$ cat src/rtl/cpu_probe_trace.sv
// Multi-channel trace capture for CPU debug probes: circular pre-trigger history,
// fixed post-trigger window, oldest-first valid/ready readout. Define CPU_PROBE_TRIG_MASK_EN to add trig_mask.
module cpu_probe_trace #(
  parameter int WIDTH    = 32,
  parameter int CHANNELS = 4,
  parameter int DEPTH    = 8,
  parameter int POST     = 2
) (
  input  logic                         clk,
  input  logic                         reset,
  input  logic [CHANNELS*WIDTH-1:0]    probe_in,
  input  logic                         sample_en,
  input  logic [WIDTH-1:0]             trig_value,
`ifdef CPU_PROBE_TRIG_MASK_EN
  input  logic [WIDTH-1:0]             trig_mask,
`endif
  input  logic                         arm,
  output logic                         rd_valid,
  input  logic                         rd_ready,
  output logic [CHANNELS*WIDTH-1:0]    rd_data,
  output logic [$clog2(DEPTH):0]       count,
  output logic [1:0]                   state,
  output logic                         overflow
);

  localparam int AW = $clog2(DEPTH);
  localparam int DW = CHANNELS * WIDTH;

  localparam logic [1:0] S_IDLE    = 2'd0;
  localparam logic [1:0] S_ARMED   = 2'd1;
  localparam logic [1:0] S_CAPTURE = 2'd2;
  localparam logic [1:0] S_DONE    = 2'd3;

  localparam logic [AW:0]   FULL      = (AW+1)'(DEPTH);
  localparam logic [AW-1:0] POST_INIT = AW'(POST);

  logic [DW-1:0] mem [DEPTH];
  logic [AW-1:0] wr_ptr, rd_ptr, post_cnt;
  logic [AW-1:0] wr_ptr_next, oldest_ptr;
  logic [AW:0]   count_next;
  logic          trig_hit, write_en, rd_fire;

`ifdef CPU_PROBE_TRIG_MASK_EN
  assign trig_hit = ((probe_in[WIDTH-1:0] & trig_mask) == (trig_value & trig_mask));
`else
  assign trig_hit = (probe_in[WIDTH-1:0] == trig_value);
`endif

  // arm wins over any same-cycle write or read transfer.
  assign write_en    = sample_en && !arm && (state == S_ARMED || state == S_CAPTURE);
  assign wr_ptr_next = wr_ptr + AW'(1);
  assign count_next  = (count == FULL) ? count : count + (AW+1)'(1);
  // Low bits of a saturated count are zero, so a full buffer's oldest entry is wr_ptr_next.
  assign oldest_ptr  = wr_ptr_next - count_next[AW-1:0];

  assign rd_valid = (state == S_DONE) && (count != '0);
  assign rd_data  = rd_valid ? mem[rd_ptr] : '0;
  assign rd_fire  = rd_valid && rd_ready && !arm;

  // NOTE: storage carries no reset; only pointers and flags qualify its contents.
  always_ff @(posedge clk) begin
    if (write_en) mem[wr_ptr] <= probe_in;
  end

  // NOTE: sequential state uses non-blocking assignments so every register samples pre-edge values.
  always_ff @(posedge clk or negedge reset) begin
    if (!reset) begin
      state    <= S_IDLE;
      count    <= '0;
      overflow <= 1'b0;
      wr_ptr   <= '0;
      rd_ptr   <= '0;
      post_cnt <= '0;
    end else if (arm) begin
      state    <= S_ARMED;
      count    <= '0;
      overflow <= 1'b0;
      wr_ptr   <= '0;
    end else begin
      case (state)
        S_ARMED, S_CAPTURE: begin
          if (sample_en) begin
            wr_ptr <= wr_ptr_next;
            count  <= count_next;
            if (count == FULL) overflow <= 1'b1;
            if (state == S_ARMED) begin
              if (trig_hit) begin
                if (POST == 0) begin
                  state  <= S_DONE;
                  rd_ptr <= oldest_ptr;
                end else begin
                  post_cnt <= POST_INIT;
                  state    <= S_CAPTURE;
                end
              end
            end else begin
              post_cnt <= post_cnt - AW'(1);
              if (post_cnt == AW'(1)) begin
                state  <= S_DONE;
                rd_ptr <= oldest_ptr;
              end
            end
          end
        end
        S_DONE: begin
          if (rd_fire) begin
            rd_ptr <= rd_ptr + AW'(1);
            count  <= count - (AW+1)'(1);
            if (count == (AW+1)'(1)) state <= S_IDLE;
          end
        end
        default: ;
      endcase
    end
  end

endmodule
$ cat config.mk
export PLATFORM = ihp-sg13g2
export DESIGN_NAME = cpu_probe_trace
export DESIGN_NICKNAME = d
export VERILOG_FILES = /design/src/rtl/cpu_probe_trace.sv
export SDC_FILE = /design/constraint.sdc
export NUM_CORES = 1
export LEC_CHECK = 0
export BUFFER_PORTS_ARGS = -buffer_cell sg13g2_buf_4
export CAP_MARGIN = 15
export CORE_ASPECT_RATIO = 0.5
export CORE_MARGIN = 17
export CORE_UTILIZATION = 54
export CTS_BUF_LIST = sg13g2_buf_4 sg13g2_buf_8 sg13g2_buf_16
export DETAILED_ROUTE_END_ITERATION = 10
export PLACE_DENSITY_LB_ADDON = 0.05
export SLEW_MARGIN = 20
export SYNTH_ARGS = -nofsm -noshare
export SYNTH_HDL_FRONTEND = slang
export SYNTH_SLANG_ARGS = --single-unit
$ cat constraint.sdc
create_clock -name clk -period 1.54 [get_ports clk]
set_clock_uncertainty 0.1 [all_clocks]
set_input_delay 0.231 -clock clk [delete_from_list [all_inputs] [get_ports clk]]
set_output_delay 0.231 -clock clk [all_outputs]
set_load 0.02 [all_outputs]
$ cat ihp-sg13g2_excerpts/config.mk
# From ihp-sg13g2/config.mk (excerpt)
# A value set with ?= is a default, which the design's own settings replace.
export DONT_USE_CELLS += \
sg13g2_lgcp_1 \
sg13g2_sighold \
sg13g2_slgcp_1 \
sg13g2_dfrbp_2
export MIN_ROUTING_LAYER    ?= Metal2
export MAX_ROUTING_LAYER    ?= Metal5
$ cat ihp-sg13g2_excerpts/tech.lef
# From ihp-sg13g2/lef/sg13g2_tech.lef (excerpt)
LAYER Metal1
  TYPE ROUTING ;
  DIRECTION HORIZONTAL ;
  PITCH 0.42 ;
  WIDTH 0.16 ;
END Metal1
LAYER Metal2
  TYPE ROUTING ;
  DIRECTION VERTICAL ;
  PITCH 0.48 ;
  WIDTH 0.20 ;
END Metal2
LAYER Metal3
  TYPE ROUTING ;
  DIRECTION HORIZONTAL ;
  PITCH 0.42 ;
  WIDTH 0.20 ;
END Metal3
LAYER Metal4
  TYPE ROUTING ;
  DIRECTION VERTICAL ;
  PITCH 0.48 ;
  WIDTH 0.20 ;
END Metal4
LAYER Metal5
  TYPE ROUTING ;
  DIRECTION HORIZONTAL ;
  PITCH 0.42 ;
  WIDTH 0.20 ;
END Metal5
# From ihp-sg13g2/lef/sg13g2_stdcell.lef (excerpt)
SITE CoreSite
  CLASS CORE ;
  SIZE 0.48 BY 3.78 ;
END CoreSite
$ cat ihp-sg13g2_excerpts/setRC.tcl
# From ihp-sg13g2/setRC.tcl (excerpt)
# Resistance in kohm and capacitance in pF, per um of wire. Final timing uses extracted values instead.
set_layer_rc -layer Metal2 -resistance 2.53519E-03 -capacitance 1.69121E-04
set_layer_rc -layer Metal3 -resistance 1.54329E-03 -capacitance 1.82832E-04
set_layer_rc -layer Metal4 -resistance 6.31424E-04 -capacitance 1.66454E-04
set_layer_rc -layer Metal5 -resistance 6.84051E-04 -capacitance 8.57431E-05
set_wire_rc -signal -resistance 2.07259E-03 -capacitance 1.73072E-04
set_wire_rc -clock -resistance 2.48603E-03 -capacitance 1.44812E-04
$ cat ihp-sg13g2_excerpts/cells.lib
/* Excerpt of the cell library that the flow read, with its values unchanged. It holds, for a
   selection of cell families, the type with the most total area after synthesis of run 1. Some
   cells of the worst setup path after layout of run 1 are included. Delay tables are given for some
   arcs of that path, cut to the rows and columns near its slews and loads. Of an arc's conditions,
   only those that set its delay on the path are kept. Further tables are examples, with their first
   few index points only. Other cells, attributes and tables are omitted. */
/* ihp-sg13g2/lib/sg13g2_stdcell_typ_1p20V_25C.lib */
library (sg13g2_stdcell_typ_1p20V_25C) {
  delay_model : table_lookup;
  capacitive_load_unit (1,pf);
  leakage_power_unit : "1pW";
  time_unit : "1ns";
  voltage_unit : "1V";
  nom_temperature : 25;
  nom_voltage : 1.2;
  operating_conditions (sg13g2_stdcell_typ_1p20V_25C) {
    process : 1;
    temperature : 25;
    voltage : 1.2;
  }
  lu_table_template (TIMING_DELAY_7x7ds1) {
    variable_1 : input_net_transition;
    variable_2 : total_output_net_capacitance;
  }
  power_lut_template (passive_POWER_7x1ds1) {
    variable_1 : input_transition_time;
  }
  cell (sg13g2_a21oi_1) {
    area : 9.072;
    cell_leakage_power : 114.477;
    pin (Y) {
      direction : "output";
      function : "!((A1*A2)+B1)";
    }
    pin (A1) {
      direction : "input";
      capacitance : 0.00301392;
    }
    pin (A2) {
      direction : "input";
      capacitance : 0.00304949;
    }
    pin (B1) {
      direction : "input";
      capacitance : 0.00287829;
    }
  }
  cell (sg13g2_buf_16) {
    area : 45.36;
    cell_leakage_power : 1385.39;
    pin (X) {
      direction : "output";
      function : "A";
    }
    pin (A) {
      direction : "input";
      capacitance : 0.0170499;
    }
  }
  cell (sg13g2_buf_8) {
    area : 23.5872;
    pin (X) {
      direction : "output";
      function : "A";
      timing () {
        related_pin : "A";
        timing_sense : positive_unate;
        timing_type : combinational;
        cell_fall (TIMING_DELAY_7x7ds1) {
          index_1 ("0.0186, 0.0966, 0.174");
          index_2 ("0.001, 0.1872, 0.312");
          values ( \
            "0.0630408, 0.128584, 0.164302", \
            "0.100198, 0.166951, 0.202729", \
            "0.124937, 0.193854, 0.229647" \
          );
        }
      }
    }
    pin (A) {
      direction : "input";
      capacitance : 0.00856578;
    }
  }
  cell (sg13g2_dfrbpq_1) {
    area : 48.9888;
    cell_leakage_power : 510.516;
    pin (Q) {
      direction : "output";
      function : "IQ";
      timing () {
        related_pin : "CLK";
        timing_sense : non_unate;
        timing_type : rising_edge;
        cell_rise (TIMING_DELAY_7x7ds1) {
          index_1 ("0.0186, 0.0966");
          index_2 ("0.001, 0.0234, 0.039");
          values ( \
            "0.156312, 0.221556, 0.264872", \
            "0.193883, 0.259702, 0.303134" \
          );
        }
      }
    }
    pin (CLK) {
      direction : "input";
      capacitance : 0.00276968;
      internal_power () {
        rise_power (passive_POWER_7x1ds1) {
          index_1 ("0.0186, 0.0966, 0.174");
          values ( \
            "0.0110468, 0.0106605, 0.0106869" \
          );
        }
      }
    }
    pin (D) {
      direction : "input";
      capacitance : 0.00141962;
    }
    pin (RESET_B) {
      direction : "input";
      capacitance : 0.00508666;
    }
    ff (IQ,IQN) {
      clear : "RESET_B'";
      clocked_on : "CLK";
      next_state : "D";
    }
  }
  cell (sg13g2_mux2_1) {
    area : 18.144;
    cell_leakage_power : 246.339;
    pin (X) {
      direction : "output";
      function : "(!S*A0)+(S*A1)";
      timing () {
        related_pin : "S";
        timing_sense : negative_unate;
        timing_type : combinational;
        when : "(A0 * !A1)";
        cell_fall (TIMING_DELAY_7x7ds1) {
          index_1 ("0.0966, 0.174");
          index_2 ("0.001, 0.0234");
          values ( \
            "0.171992, 0.237997", \
            "0.193266, 0.259153" \
          );
        }
      }
    }
    pin (A0) {
      direction : "input";
      capacitance : 0.00278055;
    }
    pin (A1) {
      direction : "input";
      capacitance : 0.00288461;
    }
    pin (S) {
      direction : "input";
      capacitance : 0.00505031;
    }
  }
  cell (sg13g2_nand2b_1) {
    area : 9.072;
    cell_leakage_power : 128.618;
    pin (Y) {
      direction : "output";
      function : "!(!A_N*B)";
    }
    pin (A_N) {
      direction : "input";
      capacitance : 0.00224218;
    }
    pin (B) {
      direction : "input";
      capacitance : 0.00302537;
    }
  }
  cell (sg13g2_nor4_2) {
    area : 21.7728;
    pin (Y) {
      direction : "output";
      function : "!(A+B+C+D)";
      timing () {
        related_pin : "D";
        timing_sense : negative_unate;
        timing_type : combinational;
        cell_rise (TIMING_DELAY_7x7ds1) {
          index_1 ("0.0186, 0.0966");
          index_2 ("0.001, 0.0468, 0.078");
          values ( \
            "0.0622659, 0.339914, 0.524625", \
            "0.0865372, 0.365531, 0.550956" \
          );
        }
      }
    }
    pin (A) {
      direction : "input";
      capacitance : 0.00575888;
    }
    pin (B) {
      direction : "input";
      capacitance : 0.00571716;
    }
    pin (C) {
      direction : "input";
      capacitance : 0.00567206;
    }
    pin (D) {
      direction : "input";
      capacitance : 0.00553397;
    }
  }
}
### Word-level counts from Yosys, hierarchy flattened

Memory sizes are Yosys's and may differ from the RTL's.
Cells that the tools add are included.

| storage, ports and cells | value |
|---|---|
| bits of input ports | 165 |
| flip-flop bits (word level) | 16 |
| logic and storage cells | 84 |
| memories | 1 |
| bits in writable memories | 1,024 |
| output and inout bits | 136 |

| cells by class | value |
|---|---|
| bitwise operators | 1 |
| equality and inequality tests | 18 |
| reductions and logical operators | 21 |
| multiplexer cells | 30 |
| add/sub/neg operators | 6 |

Memories:

| memory | depth | bits a word | read ports | clocked after memory_dff | write ports | RTL line | source |
|---|---|---|---|---|---|---|---|
| mem | 8 | 128 | 1 | 0 | 1 | 37 | `logic [DW-1:0] mem [DEPTH];` |

Operators with widths:

| cell | number |
|---|---|
| 128-bit two-way mux | 1 |
| 32-bit equality test | 1 |
| 3-bit two-way mux | 9 |
| 4-bit two-way mux | 4 |
| 2-bit two-way mux | 7 |
| 6-bit AND reduction | 2 |
| 2-bit != test (second input constant) | 5 |
| 3-bit != test (second input constant) | 3 |
| 4-bit != test (second input constant) | 2 |
| 4-bit one-hot mux with 2 select lines | 1 |
| 4-bit AND reduction | 2 |
| 2-bit nonzero test | 4 |
| 3-bit by 1-bit adder with 3-bit output (second input constant) | 2 |
| 1-bit two-way mux | 6 |
| 3-bit one-hot mux with 2 select lines | 1 |
| 3-bit AND reduction | 2 |
| 1-bit logical AND | 5 |
| 4-bit by 1-bit adder with 4-bit output (second input constant) | 1 |
| 2-bit equality test (second input constant) | 2 |
| 4-bit by 1-bit equality test with 1-bit output (second input constant) | 1 |
| 4-bit equality test (second input constant) | 1 |
| 2-bit one-hot mux with 2 select lines | 1 |
| 4-bit nonzero test | 1 |
| 4-bit by 1-bit subtractor with 4-bit output (second input constant) | 1 |
| other kinds (11) | 11 |

### Logic depth before layout (Yosys ltp)

Gate-level depths: netlist of run 1.

| depth | value |
|---|---|
| depth after elaboration | 7 |
| depth in mapped cells | 10 |
| depth with buffers taken out | 5 |

### Least setup slack after synthesis of run 1

OpenSTA, ideal clock, no wires.

| path | value |
|---|---|
| path type | reg-to-reg |
| from | register state[0] |
| to | memory mem[1][100] in the netlist's numbering |
| stages on the path, launching flop included | 10 |
| slack | 0.003 ns |
| required time | 1.318 ns |
| library setup time | 0.122 ns |
| buffers on the path | 5 |
| data arrival time | 1.315 ns |
| clock period less this slack | 1.537 ns |
| path through | dfrbpq_1 > buf_8 > xor2_1 > nand3_1 > buf_4 > nor4_1 > buf_4 > buf_16 > buf_16 > mux2_1 |

| between the ends | value |
|---|---|
| longest elaborated chain between the ends | 5 |
| elaborated cells on any way between the ends | 6 |
| those cells by class | eq/ne (2); mux (2); reduce/logical (2) |

RTL lines:

| what | RTL line | source |
|---|---|---|
| from (decl) | 22 | `output logic [1:0] state,` |
| from (signal assigned) | 68 | `state <= S_IDLE;` |
| from (signal assigned) | 75 | `state <= S_ARMED;` |
| from (signal assigned) | 89 | `state <= S_DONE;` |
| 2-bit by 1-bit equality test with 1-bit output / 2-bit equality test (equally long branches) | 50 | `assign write_en = sample_en && !arm && (state == S_ARMED \|\| state == S_CAPTURE);` |
| 1-bit logical OR * | 50 |  |
| 1-bit logical AND * | 50 |  |
| 1-bit two-way mux * | 62 | `if (write_en) mem[wr_ptr] <= probe_in;` |
| 1-bit two-way mux (implied by the code) * | 62 |  |
| to (decl) | 37 |  |

Mark *: on every way between the ends. The rest lies on a longest branch, timed or not.

### Final worst setup path of run 1

| path | value |
|---|---|
| from | register state[0] |
| to | memory mem[5][19] in the netlist's numbering |

Same word-level chain as after synthesis.

### Use of the excerpt's cells after synthesis of run 1

Cells by type:

| cell | number | area of all instances (um^2) |
|---|---|---|
| dfrbpq_1 | 1,040 | 50,948.4 |
| mux2_1 | 1,024 | 18,579.5 |
| buf_16 | 69 | 3,129.8 |
| a21oi_1 | 141 | 1,279.2 |
| nand2b_1 | 131 | 1,188.4 |
| buf_8 | 24 | 566.1 |
| other types (26) | 834 | 14,794.6 |
| all cells | 3,263 | 90,485.9 |

### Slew, load and delay along the final worst setup path of run 1

Extracted parasitics: loads include the wires, and delays are computed at the effective capacitance, not at the whole load.

| start of the path | value |
|---|---|
| path type | reg-to-reg |
| launch clock arrival | 0.4084 ns |

Arcs:

| cell | arc | edge in and out | input wire delay (ns) | input slew (ns) | load capacitance (pF) | cell delay (ns) | arrival at the output (ns) |
|---|---|---|---|---|---|---|---|
| dfrbpq_1 | CLK to Q | rise to rise | 0.0000 | 0.0242 | 0.0081 | 0.1796 | 0.5879 |
| buf_1 | A to X | rise to rise | 0.0000 | 0.0427 | 0.0060 | 0.0746 | 0.6626 |
| xor2_1 | B to X | rise to rise | 0.0000 | 0.0342 | 0.0090 | 0.1273 | 0.7899 |
| nand3_1 | A to Y | rise to fall | 0.0001 | 0.0995 | 0.0084 | 0.1187 | 0.9088 |
| buf_4 | A to X | fall to fall | 0.0002 | 0.0996 | 0.0495 | 0.1343 | 1.0432 |
| buf_8 | A to X | fall to fall | 0.0009 | 0.0528 | 0.0274 | 0.0886 | 1.1327 |
| buf_8 | A to X | fall to fall | 0.0005 | 0.0264 | 0.0170 | 0.0723 | 1.2056 |
| nor4_2 | D to Y | fall to rise | 0.0004 | 0.0220 | 0.0224 | 0.1926 | 1.3986 |
| buf_1 | A to X | rise to rise | 0.0007 | 0.2422 | 0.0058 | 0.1311 | 1.5303 |
| buf_2 | A to X | rise to rise | 0.0001 | 0.0405 | 0.0102 | 0.0808 | 1.6112 |
| buf_8 | A to X | rise to rise | 0.0001 | 0.0326 | 0.1058 | 0.1012 | 1.7125 |
| buf_2 | A to X | rise to rise | 0.0039 | 0.0650 | 0.0593 | 0.1656 | 1.8819 |
| mux2_1 | S to X | rise to fall | 0.0022 | 0.1273 | 0.0045 | 0.1907 | 2.0748 |

| end of the path | value |
|---|---|
| data arrival time | 2.0748 ns |
| required time | 1.7338 ns |
| slack | -0.3411 ns |

==> flow_summary.json, run 1 <==
{
  "status": "finished, violations left",
  "violations": "max-fanout violations, negative setup slack",
  "fin_crit_sh_pct": 122,
  "gr-usage-all-layers_pct": 10.8,
  "p_per_area_mw_per_mm2": 639,
  "clockBufferDepth": 4,
  "grt_pass1_vias": 33100,
  "antenna_found_initial": 0,
  "row_count": 76,
  "start_util_pct": 54.5,
  "ff2ff_setup_slack_ps": -340,
  "worstHoldPathCells": 5,
  "grt_max_degree": 17,
  "synthCells": 3263,
  "regToRegEndpoint": "mem[5][19]",
  "crit_path_start": "state[0]",
  "post-route-util_pct": 75.5,
  "wl_per_cell_microns": 33.0,
  "crit_fanout": 8,
  "clkTransAtPathRegs_ps": 20,
  "reg2regPathDepth": 12,
  "die_h_microns": 323,
  "wl_metal4_mm": 2.03,
  "cp-end-kind": "flip-flop",
  "yosysWarnings": 1,
  "fmax_ghz": 0.532,
  "ys_seq_area_share_pct": 56.3,
  "crit_chain": "buf_1, xor2_1, nand3_1, buf_4, buf_8, buf_8, nor4_2, buf_1, buf_2, buf_8, buf_2, mux2_1",
  "diodes": 0,
  "wl_metal3_mm": 71.2,
  "die_w_microns": 613,
  "port-buffer-count": 300,
  "drc": 0,
  "ctsHtreeMaxLevel": 5,
  "globalRoute.totalOverflow": 0,
  "tapCellCount": 0,
  "syn_area_sq_mm": 0.0905,
  "synth.avg_cell_area_sq_um": 27.7,
  "hold_class": "input pin to flip-flop",
  "ys_seq_elements": 1040,
  "dp_hpwl_mm": 122,
  "r2r_start": "state[0]",
  "slew_headroom_pct": 88.9,
  "worstPathArrival_ps": 2070,
  "drive_above_1_share_pct": 22.7,
  "numCtsBuffers": 179,
  "slew_violations": 0,
  "crit_top_cell": "buf_8",
  "grt_pass1_wl_mm": 255,
  "min-delay-start": "rd_ready",
  "setup_ws_ps": -341,
  "tightestPinTransition_ps": 279,
  "path_class": "flip-flop to flip-flop",
  "cp.required_ps": 1730,
  "cp_slowest_stage_delay_ps": 190,
  "ios": 301,
  "start_kind": "flip-flop",
  "insertion_delay_ps": 410,
  "cp_top_family": "buffers and inverters",
  "vdd_drop_max_mv": 12.5,
  "postPlaceCellArea_sq_mm": 0.104,
  "clockRootBuffer": "buf_16",
  "area_delta_synth_final_pct": 38.6,
  "synth.distinct_cells": 32,
  "coreArea_sq_mm": 0.166,
  "fin_nets": 5346,
  "leakagePower_nw": 3930,
  "vias_per_cell": 5.74,
  "holdWs_ps": 97.2,
  "firstDrtPassIters": 5,
  "min_to": "rd_ptr[2]",
  "drv_cap": 0,
  "vias": 29700,
  "setup_viol": 1103,
  "routabilityCongestion": 0.472,
  "wl_mm": 171,
  "final_cell_area_sq_mm": 0.125,
  "cts_tree": "built",
  "ant_nets": 0,
  "period_needed_ps": 1880,
  "wl_metal2_mm": 97.9,
  "hold_viol": 0,
  "drt_iter0_drc": 1325,
  "fanout_violations": 1,
  "path_buf_inv": 8,
  "cp_slowest_cell": "nor4_2",
  "totalNegativeSetupSlack_ps": -160490,
  "rsz0062_at_grt": "yes",
  "fp.dieArea_sq_mm": 0.198,
  "cts.sink_count": 1040
}
[cells by family after synthesis]
kind of cell / Yosys count / share of synthesized area (%)
multiplexers: 1280 / 31.3
flip-flops: 1040 / 56.3
buffers and inverters: 390 / 6.75
AND/OR/NAND/NOR: 347 / 3.25
AO/OA/AOI/OAI: 164 / 1.71
XOR/XNOR: 41 / 0.658
other: 1 / 0.00802
[routing by layer]
metal	part of all wire, %	track usage, %	vias to the layer above
Metal5	0.030	0	-
Metal4	1.2	0.0784	4
Metal3	42	16.7	280
Metal2	57	27.6	13700
Metal1	-	-	15800
[registers in the layout, indices dropped and copies added, names as in the netlist]
name and cells:
state 2, overflow 1, wr_ptr 3, mem 1024, count 4, rd_ptr 3
post_cnt 3
[through the flow]
stage,setup WS (ps),power [mW],cells
after global routing,-453,82.3,5181
after global placement,-273,53.2,4739
after detailed placement,-749,53.5,4742
after floorplan,3.20,51.4,4286
after CTS,-402,79.9,5101
final,-341,80.1,5181
[what timing repair did]
item | 4_1_cts | 5_1_grt
setup buffers | 71 | 101
pin swaps | 91 | 64
hold buffers | 118 | 0
gates resized for setup | 622 | 350
setup endpoints to repair | 1085 | 1160
cloned | 0 | 0
hold endpoints to repair | 922 | 0
[worst max path at each step]
stage / to / slack [ps] / cells after the start
floorplan: mem[1][100] / 3 / 9
global route: rd_data[118] / -450 / 8
CTS: rd_data[13] / -400 / 9
finish: mem[5][19] / -340 / 12
detailed placement: rd_data[13] / -750 / 10
global placement: mem[1][97] / -270 / 9
[worst register-to-register path: stages (launching register included)]
cell	delay, ps
dfrbpq_1	180
buf_1	70
xor2_1	130
nand3_1	120
buf_4	130
buf_8	90
buf_8	70
nor4_2	190
buf_1	130
buf_2	80
buf_8	100
buf_2	170
mux2_1	190
[final cells by class]
| type | count | area, sq um |
|---|---|---|
| flip-flops and latches | 1040 | 51000 |
| tie cells | 1024 | 7430 |
| inverters | 9 | 54.4 |
| repair buffers | 1095 | 24300 |
| clock buffers | 181 | 8210 |
| multi-input cells | 1832 | 34400 |
| fillers | 5935 | 40700 |
[synthesized netlist by cell type]
library cell / number / share of area (%)
nand4_1: 4 / 0.048
nor3_1: 4 / 0.040
or4_1: 2 / 0.032
mux2_1: 1024 / 21
or3_1: 1 / 0.014
a21oi_1: 141 / 1.4
buf_4: 27 / 0.43
buf_16: 69 / 3.5
nand2b_1: 131 / 1.3
inv_2: 1 / 0.0080
nand3_1: 13 / 0.13
nor2b_1: 8 / 0.080
xnor2_1: 7 / 0.11
buf_2: 42 / 0.42
a21o_1: 6 / 0.084
nand2_1: 139 / 1.1
nor2_1: 12 / 0.096
dfrbpq_1: 1040 / 56
and3_1: 3 / 0.042
and2_1: 6 / 0.060
buf_8: 24 / 0.63
or2_1: 5 / 0.050
nor4_1: 17 / 0.20
o21ai_1: 10 / 0.10
a221oi_1: 7 / 0.11
nor2_2: 1 / 0.012
inv_1: 8 / 0.048
and4_1: 1 / 0.016
tiehi: 1 / 0.0080
xor2_1: 34 / 0.55
buf_1: 219 / 1.8
mux4_1: 256 / 11
[placed cells by master, fill, tap and decap left out, types with 6 or more instances in the layout]
master and instances:
xnor2_1 7, xor2_1 34, nor2b_1 8, tiehi 1024, o21ai_1 10, a21oi_1 16, nand2_1 65, buf_1 191
nand2_2 74, buf_8 265, inv_1 8, buf_4 219, a221oi_1 7, a21o_1 6, a21oi_2 125, buf_2 58
dlygate4sd3_1 118, mux2_1 1024, nand3_1 13, nor2_1 12, and2_1 6, dfrbpq_1 1036, buf_16 425, mux4_1 256
nand2b_1 129, nor4_1 13
[power by group]
part | switching (mW) | internal [mW]
clock | 8.48 | 17.1
combinational | 2.92 | 6.28
sequential | 1.79 | 43.5
Power figures use the tool's default switching activity.
==> run 2, diff against run 1 <==
- PLACE_DENSITY_LB_ADDON: 0.05 -> 0.2
==> flow_summary.json, run 2 (synthesized netlist as in run 1, its figures left out) <==
{
  "fin_crit_sh_pct": 121,
  "status": "finished, violations left",
  "wl_mm": 175,
  "worstPathArrival_ps": 1530,
  "grt_pass1_wl_mm": 257,
  "vdd_drop_max_mv": 10.0,
  "ios": 301,
  "cp_slowest_cell": "dfrbpq_2",
  "start_kind": "flip-flop",
  "area_delta_synth_final_pct": 37.3,
  "wl_per_cell_microns": 33.8,
  "clockBufferDepth": 4,
  "diodes": 0,
  "rsz0062_at_grt": "yes",
  "wl_metal3_mm": 72.0,
  "p_per_area_mw_per_mm2": 645,
  "final_common_cell": "dfrbpq_1",
  "vias": 30300,
  "drc": 0,
  "slew_violations": 0,
  "crit_fanout": 8,
  "insertion_delay_ps": 410,
  "firstDrtPassIters": 5,
  "fillCellCount": 5797,
  "holdWs_ps": 89.4,
  "coreArea_sq_mm": 0.166,
  "setup_ws_ps": -325,
  "port-buffer-count": 300,
  "setup_viol": 1152,
  "path_class": "flip-flop to output port",
  "totalNegativeSetupSlack_ps": -172430,
  "dp_hpwl_mm": 124,
  "fanout_violations": 1,
  "cp-end-kind": "output port",
  "start_util_pct": 54.5,
  "hold_viol": 0,
  "hold_class": "input pin to flip-flop",
  "drv_cap": 0,
  "row_count": 76,
  "cp_slowest_stage_delay_ps": 230,
  "reg2regPathDepth": 11,
  "ant_nets": 0,
  "grt_pass1_vias": 33300,
  "dp_slack_ps": -362,
  "clkTransAtPathRegs_ps": 20,
  "numCtsBuffers": 179,
  "post-route-util_pct": 74.8,
  "routabilityCongestion": 0.467,
  "wl_metal2_mm": 100,
  "clockRootBuffer": "buf_16",
  "ctsHtreeMaxLevel": 5,
  "die_w_microns": 613,
  "tightestPinTransition_ps": 377,
  "gr-usage-all-layers_pct": 10.9,
  "period_needed_ps": 1870,
  "vias_per_cell": 5.87,
  "fin_nets": 5331,
  "leakagePower_nw": 4010,
  "power_mw": 80.2,
  "crit_top_cell": "buf_16",
  "violations": "max-fanout violations, negative setup slack",
  "antenna_found_initial": 0,
  "regMostFlops": "mem",
  "globalRoute.totalOverflow": 0,
  "crit_chain": "buf_16, buf_2, buf_16, mux4_1, nand2_1, a21oi_2, buf_8, buf_4",
  "slew_headroom_pct": 85.0,
  "fp.dieArea_sq_mm": 0.198,
  "tapCellCount": 0,
  "layout_common_cells": "1036 x dfrbpq_1, 1024 x mux2_1, 1024 x tiehi, 398 x buf_16, 256 x mux4_1",
  "drive_above_1_share_pct": 22.7,
  "fmax_ghz": 0.536,
  "worstHoldPathCells": 5,
  "top_regs": "mem x1024, count x4",
  "wl_metal4_mm": 2.83,
  "largest_reg_flops": 1024,
  "cp.required_ps": 1210,
  "drt_iter0_drc": 1336,
  "grt_max_degree": 17,
  "cts_tree": "built",
  "die_h_microns": 323,
  "cts.sink_count": 1040
}
-- run 2: stage by stage --
step,cell area (sq um),cells
after floorplan,97900,4286
after global placement,104000,4748
after detailed placement,104000,4748
after CTS,120000,5091
after global routing,124000,5166
final,124000,5166
-- run 2: worst paths after layout --
check	from	endpoint	slack, ps
max in group asynchronous	reset	wr_ptr[0]	740
worst min register to register	overflow	overflow	210
worst max register to register	state[0]	mem[3][96]	-220
min in group asynchronous	reset	post_cnt[1]	300
worst max-delay path	rd_ptr[0]	rd_data[0]	-330
worst min-delay path	rd_ready	rd_ptr[2]	90
-- run 2: routing by layer --
layer	vias up	part of all wire (%)	GRT usage [%]
Metal2	14200	57	28.0
Metal5	-	0.00057	0
Metal1	15700	-	-
Metal3	381	41	16.8
Metal4	2	1.6	0.0720
-- run 2: cell type report --
| class | instances | area (sq um) | share of cell area [%] |
|---|---|---|---|
| sequential | 1040 | 51000 | 41.0 |
| multi-input combinational | 1832 | 34400 | 27.7 |
| timing repair buffer | 1080 | 23200 | 18.7 |
| clock buffer | 181 | 8210 | 6.61 |
| tie | 1024 | 7430 | 5.98 |
| inverter | 9 | 67.1 | 0.0540 |
-- run 2: repair_timing --
action	in CTS	in global routing
gates resized for setup	474	386
endpoints found under the setup margin	942	1135
hold buffers	122	0
endpoints found under the hold margin	940	0
pin swaps	53	89
setup buffers	46	89
-- run 2: power breakdown --
part	internal [mW]	switching [mW]
clock network	17.1	8.49
logic	6.23	2.95
registers	43.5	1.85
-- run 2: critical path: cells and delay by family (launching register included) --
family	cells	cell delay [ps]
buffers and inverters	5	500
DFF	1	230
muxes	1	200
AOI/OAI and AO/OA	1	120
and+or+nand+nor	1	70
==> run 3, diff against run 2 <==
- CORE_ASPECT_RATIO: 0.5 -> not set
==> flow_summary.json, run 3 (synthesized netlist as in run 1, its figures left out) <==
{
  "firstDrtPassIters": 5,
  "tapCellCount": 0,
  "antenna_found_initial": 0,
  "final_common_cell": "dfrbpq_1",
  "die_w_microns": 443,
  "ff2ff_setup_slack_ps": -340,
  "regMostFlops": "mem",
  "vdd_drop_max_mv": 13.7,
  "wl_per_cell_microns": 32.9,
  "die_h_microns": 443,
  "crit_chain": "buf_8, nand2_2, buf_1, buf_1, buf_1, buf_1, buf_1, buf_1, buf_1, buf_1, buf_1, buf_1, buf_2, buf_8, buf_16, and2_2, a21oi_2, a221oi_1, o21ai_1",
  "totalNegativeSetupSlack_ps": -166630,
  "violations": "max-fanout violations, negative setup slack",
  "min_to": "mem[7][18]",
  "cp_top_family": "buffers and inverters",
  "post-route-util_pct": 73.8,
  "cts_tree": "built",
  "leakagePower_nw": 4010,
  "grt_pass1_wl_mm": 251,
  "slew_violations": 0,
  "coreArea_sq_mm": 0.165,
  "crit_fanout": 7,
  "start_util_pct": 54.7,
  "ios": 301,
  "setup_ws_ps": -340,
  "start_kind": "flip-flop",
  "drt_iter0_drc": 1293,
  "fp.dieArea_sq_mm": 0.197,
  "largest_reg_flops": 1024,
  "slew_headroom_pct": 85.0,
  "fmax_ghz": 0.532,
  "hold_viol": 0,
  "gr-usage-all-layers_pct": 10.8,
  "min-delay-start": "probe_in[18]",
  "clkTransAtPathRegs_ps": 30,
  "drc": 0,
  "cp-end-kind": "flip-flop",
  "numCtsBuffers": 179,
  "insertion_delay_ps": 410,
  "globalRoute.totalOverflow": 0,
  "ant_nets": 0,
  "worstHoldPathCells": 3,
  "rsz0062_at_grt": "yes",
  "period_needed_ps": 1880,
  "cts.sink_count": 1040,
  "drive_above_1_share_pct": 21.3,
  "ctsHtreeMaxLevel": 5,
  "vias_per_cell": 5.74,
  "cp_slowest_cell": "a221oi_1",
  "top_regs": "mem x1024, count x4",
  "tightestPinTransition_ps": 375,
  "row_count": 107,
  "clockRootBuffer": "buf_16",
  "vias": 29400,
  "fin_crit_sh_pct": 122,
  "fanout_violations": 1,
  "r2r_start": "state[0]",
  "status": "finished, violations left",
  "dp_hpwl_mm": 120,
  "power_mw": 79.7,
  "p_per_area_mw_per_mm2": 653,
  "wl_mm": 169,
  "layout_common_cells": "1036 x dfrbpq_1, 1024 x mux2_1, 1024 x tiehi, 356 x buf_16, 262 x buf_8",
  "port-buffer-count": 300,
  "path_buf_inv": 14,
  "cp_slowest_stage_delay_ps": 210,
  "regToRegEndpoint": "count[3]",
  "drv_cap": 0,
  "path_class": "flip-flop to flip-flop",
  "cp.required_ps": 1720,
  "fillCellCount": 6041,
  "setup_viol": 1151,
  "reg2regPathDepth": 19,
  "hold_class": "input pin to flip-flop",
  "grt_max_degree": 17,
  "clockBufferDepth": 4,
  "worstPathArrival_ps": 2060,
  "routabilityCongestion": 0.495,
  "diodes": 0,
  "crit_top_cell": "buf_1",
  "grt_pass1_vias": 32500,
  "area_delta_synth_final_pct": 34.8,
  "fin_nets": 5286
}
## run 3: cell type report
class / instances / area (sq um) / area share, %
clock buffers: 181 / 8210 / 6.73
repair buffers: 1035 / 21100 / 17.3
inverters: 9 / 54.4 / 0.0446
flip-flops and latches: 1040 / 51000 / 41.8
tie cells: 1024 / 7430 / 6.09
multi-input cells: 1832 / 34300 / 28.1
## run 3: what timing repair did
action                     in CTS  in global routing
setup buffers                  71                 68
gates cloned                    0                  0
hold endpoints to repair      768                  0
hold buffers                   96                  0
setup endpoints to repair     914               1150
resized for setup             465                292
pin swaps                      34                 55
## run 3: stage by stage
stage / hold WS [ps] / instances / setup slack (ps) / area, sq um
2_1_floorplan: 198 / 4286 / 3.20 / 97900
6_report: 99.6 / 5121 / -340 / 122000
5_1_grt: 25.8 / 5121 / -474 / 122000
3_5_place_dp: 209 / 4722 / -226 / 104000
3_3_place_gp: 208 / 4719 / -177 / 104000
4_1_cts: 2.40 / 5065 / -374 / 119000
## run 3: power breakdown
group	total [mW]	internal [mW]	switching (mW)
Clock	25.5	17.1	8.35
Combinational	8.92	6.07	2.85
Sequential	45.3	43.5	1.81
## run 3: worst min-delay path: cells and delay by family
kind,cells,cell delay [ps]
mux,1,140
buf+inv,2,200
## run 3: metal layers
metal	GRT usage, %	wire length [microns]	share of wire [%]
Metal5	0	4	0.0024
Metal4	0	1670	0.99
Metal3	17.5	73500	44
Metal2	26.5	93600	55
## run 3: how the worst max path moves through the flow
stage	endpoint	start	cells after the start
6_report	count[3]	state[0]	19
5_1_grt	rd_data[40]	state[0]	10
4_1_cts	rd_data[40]	state[0]	10
3_5_place_dp	rd_data[5]	state[1]	9
3_3_place_gp	state[1]	probe_in[9]	9
2_1_floorplan	mem[1][100]	state[0]	9
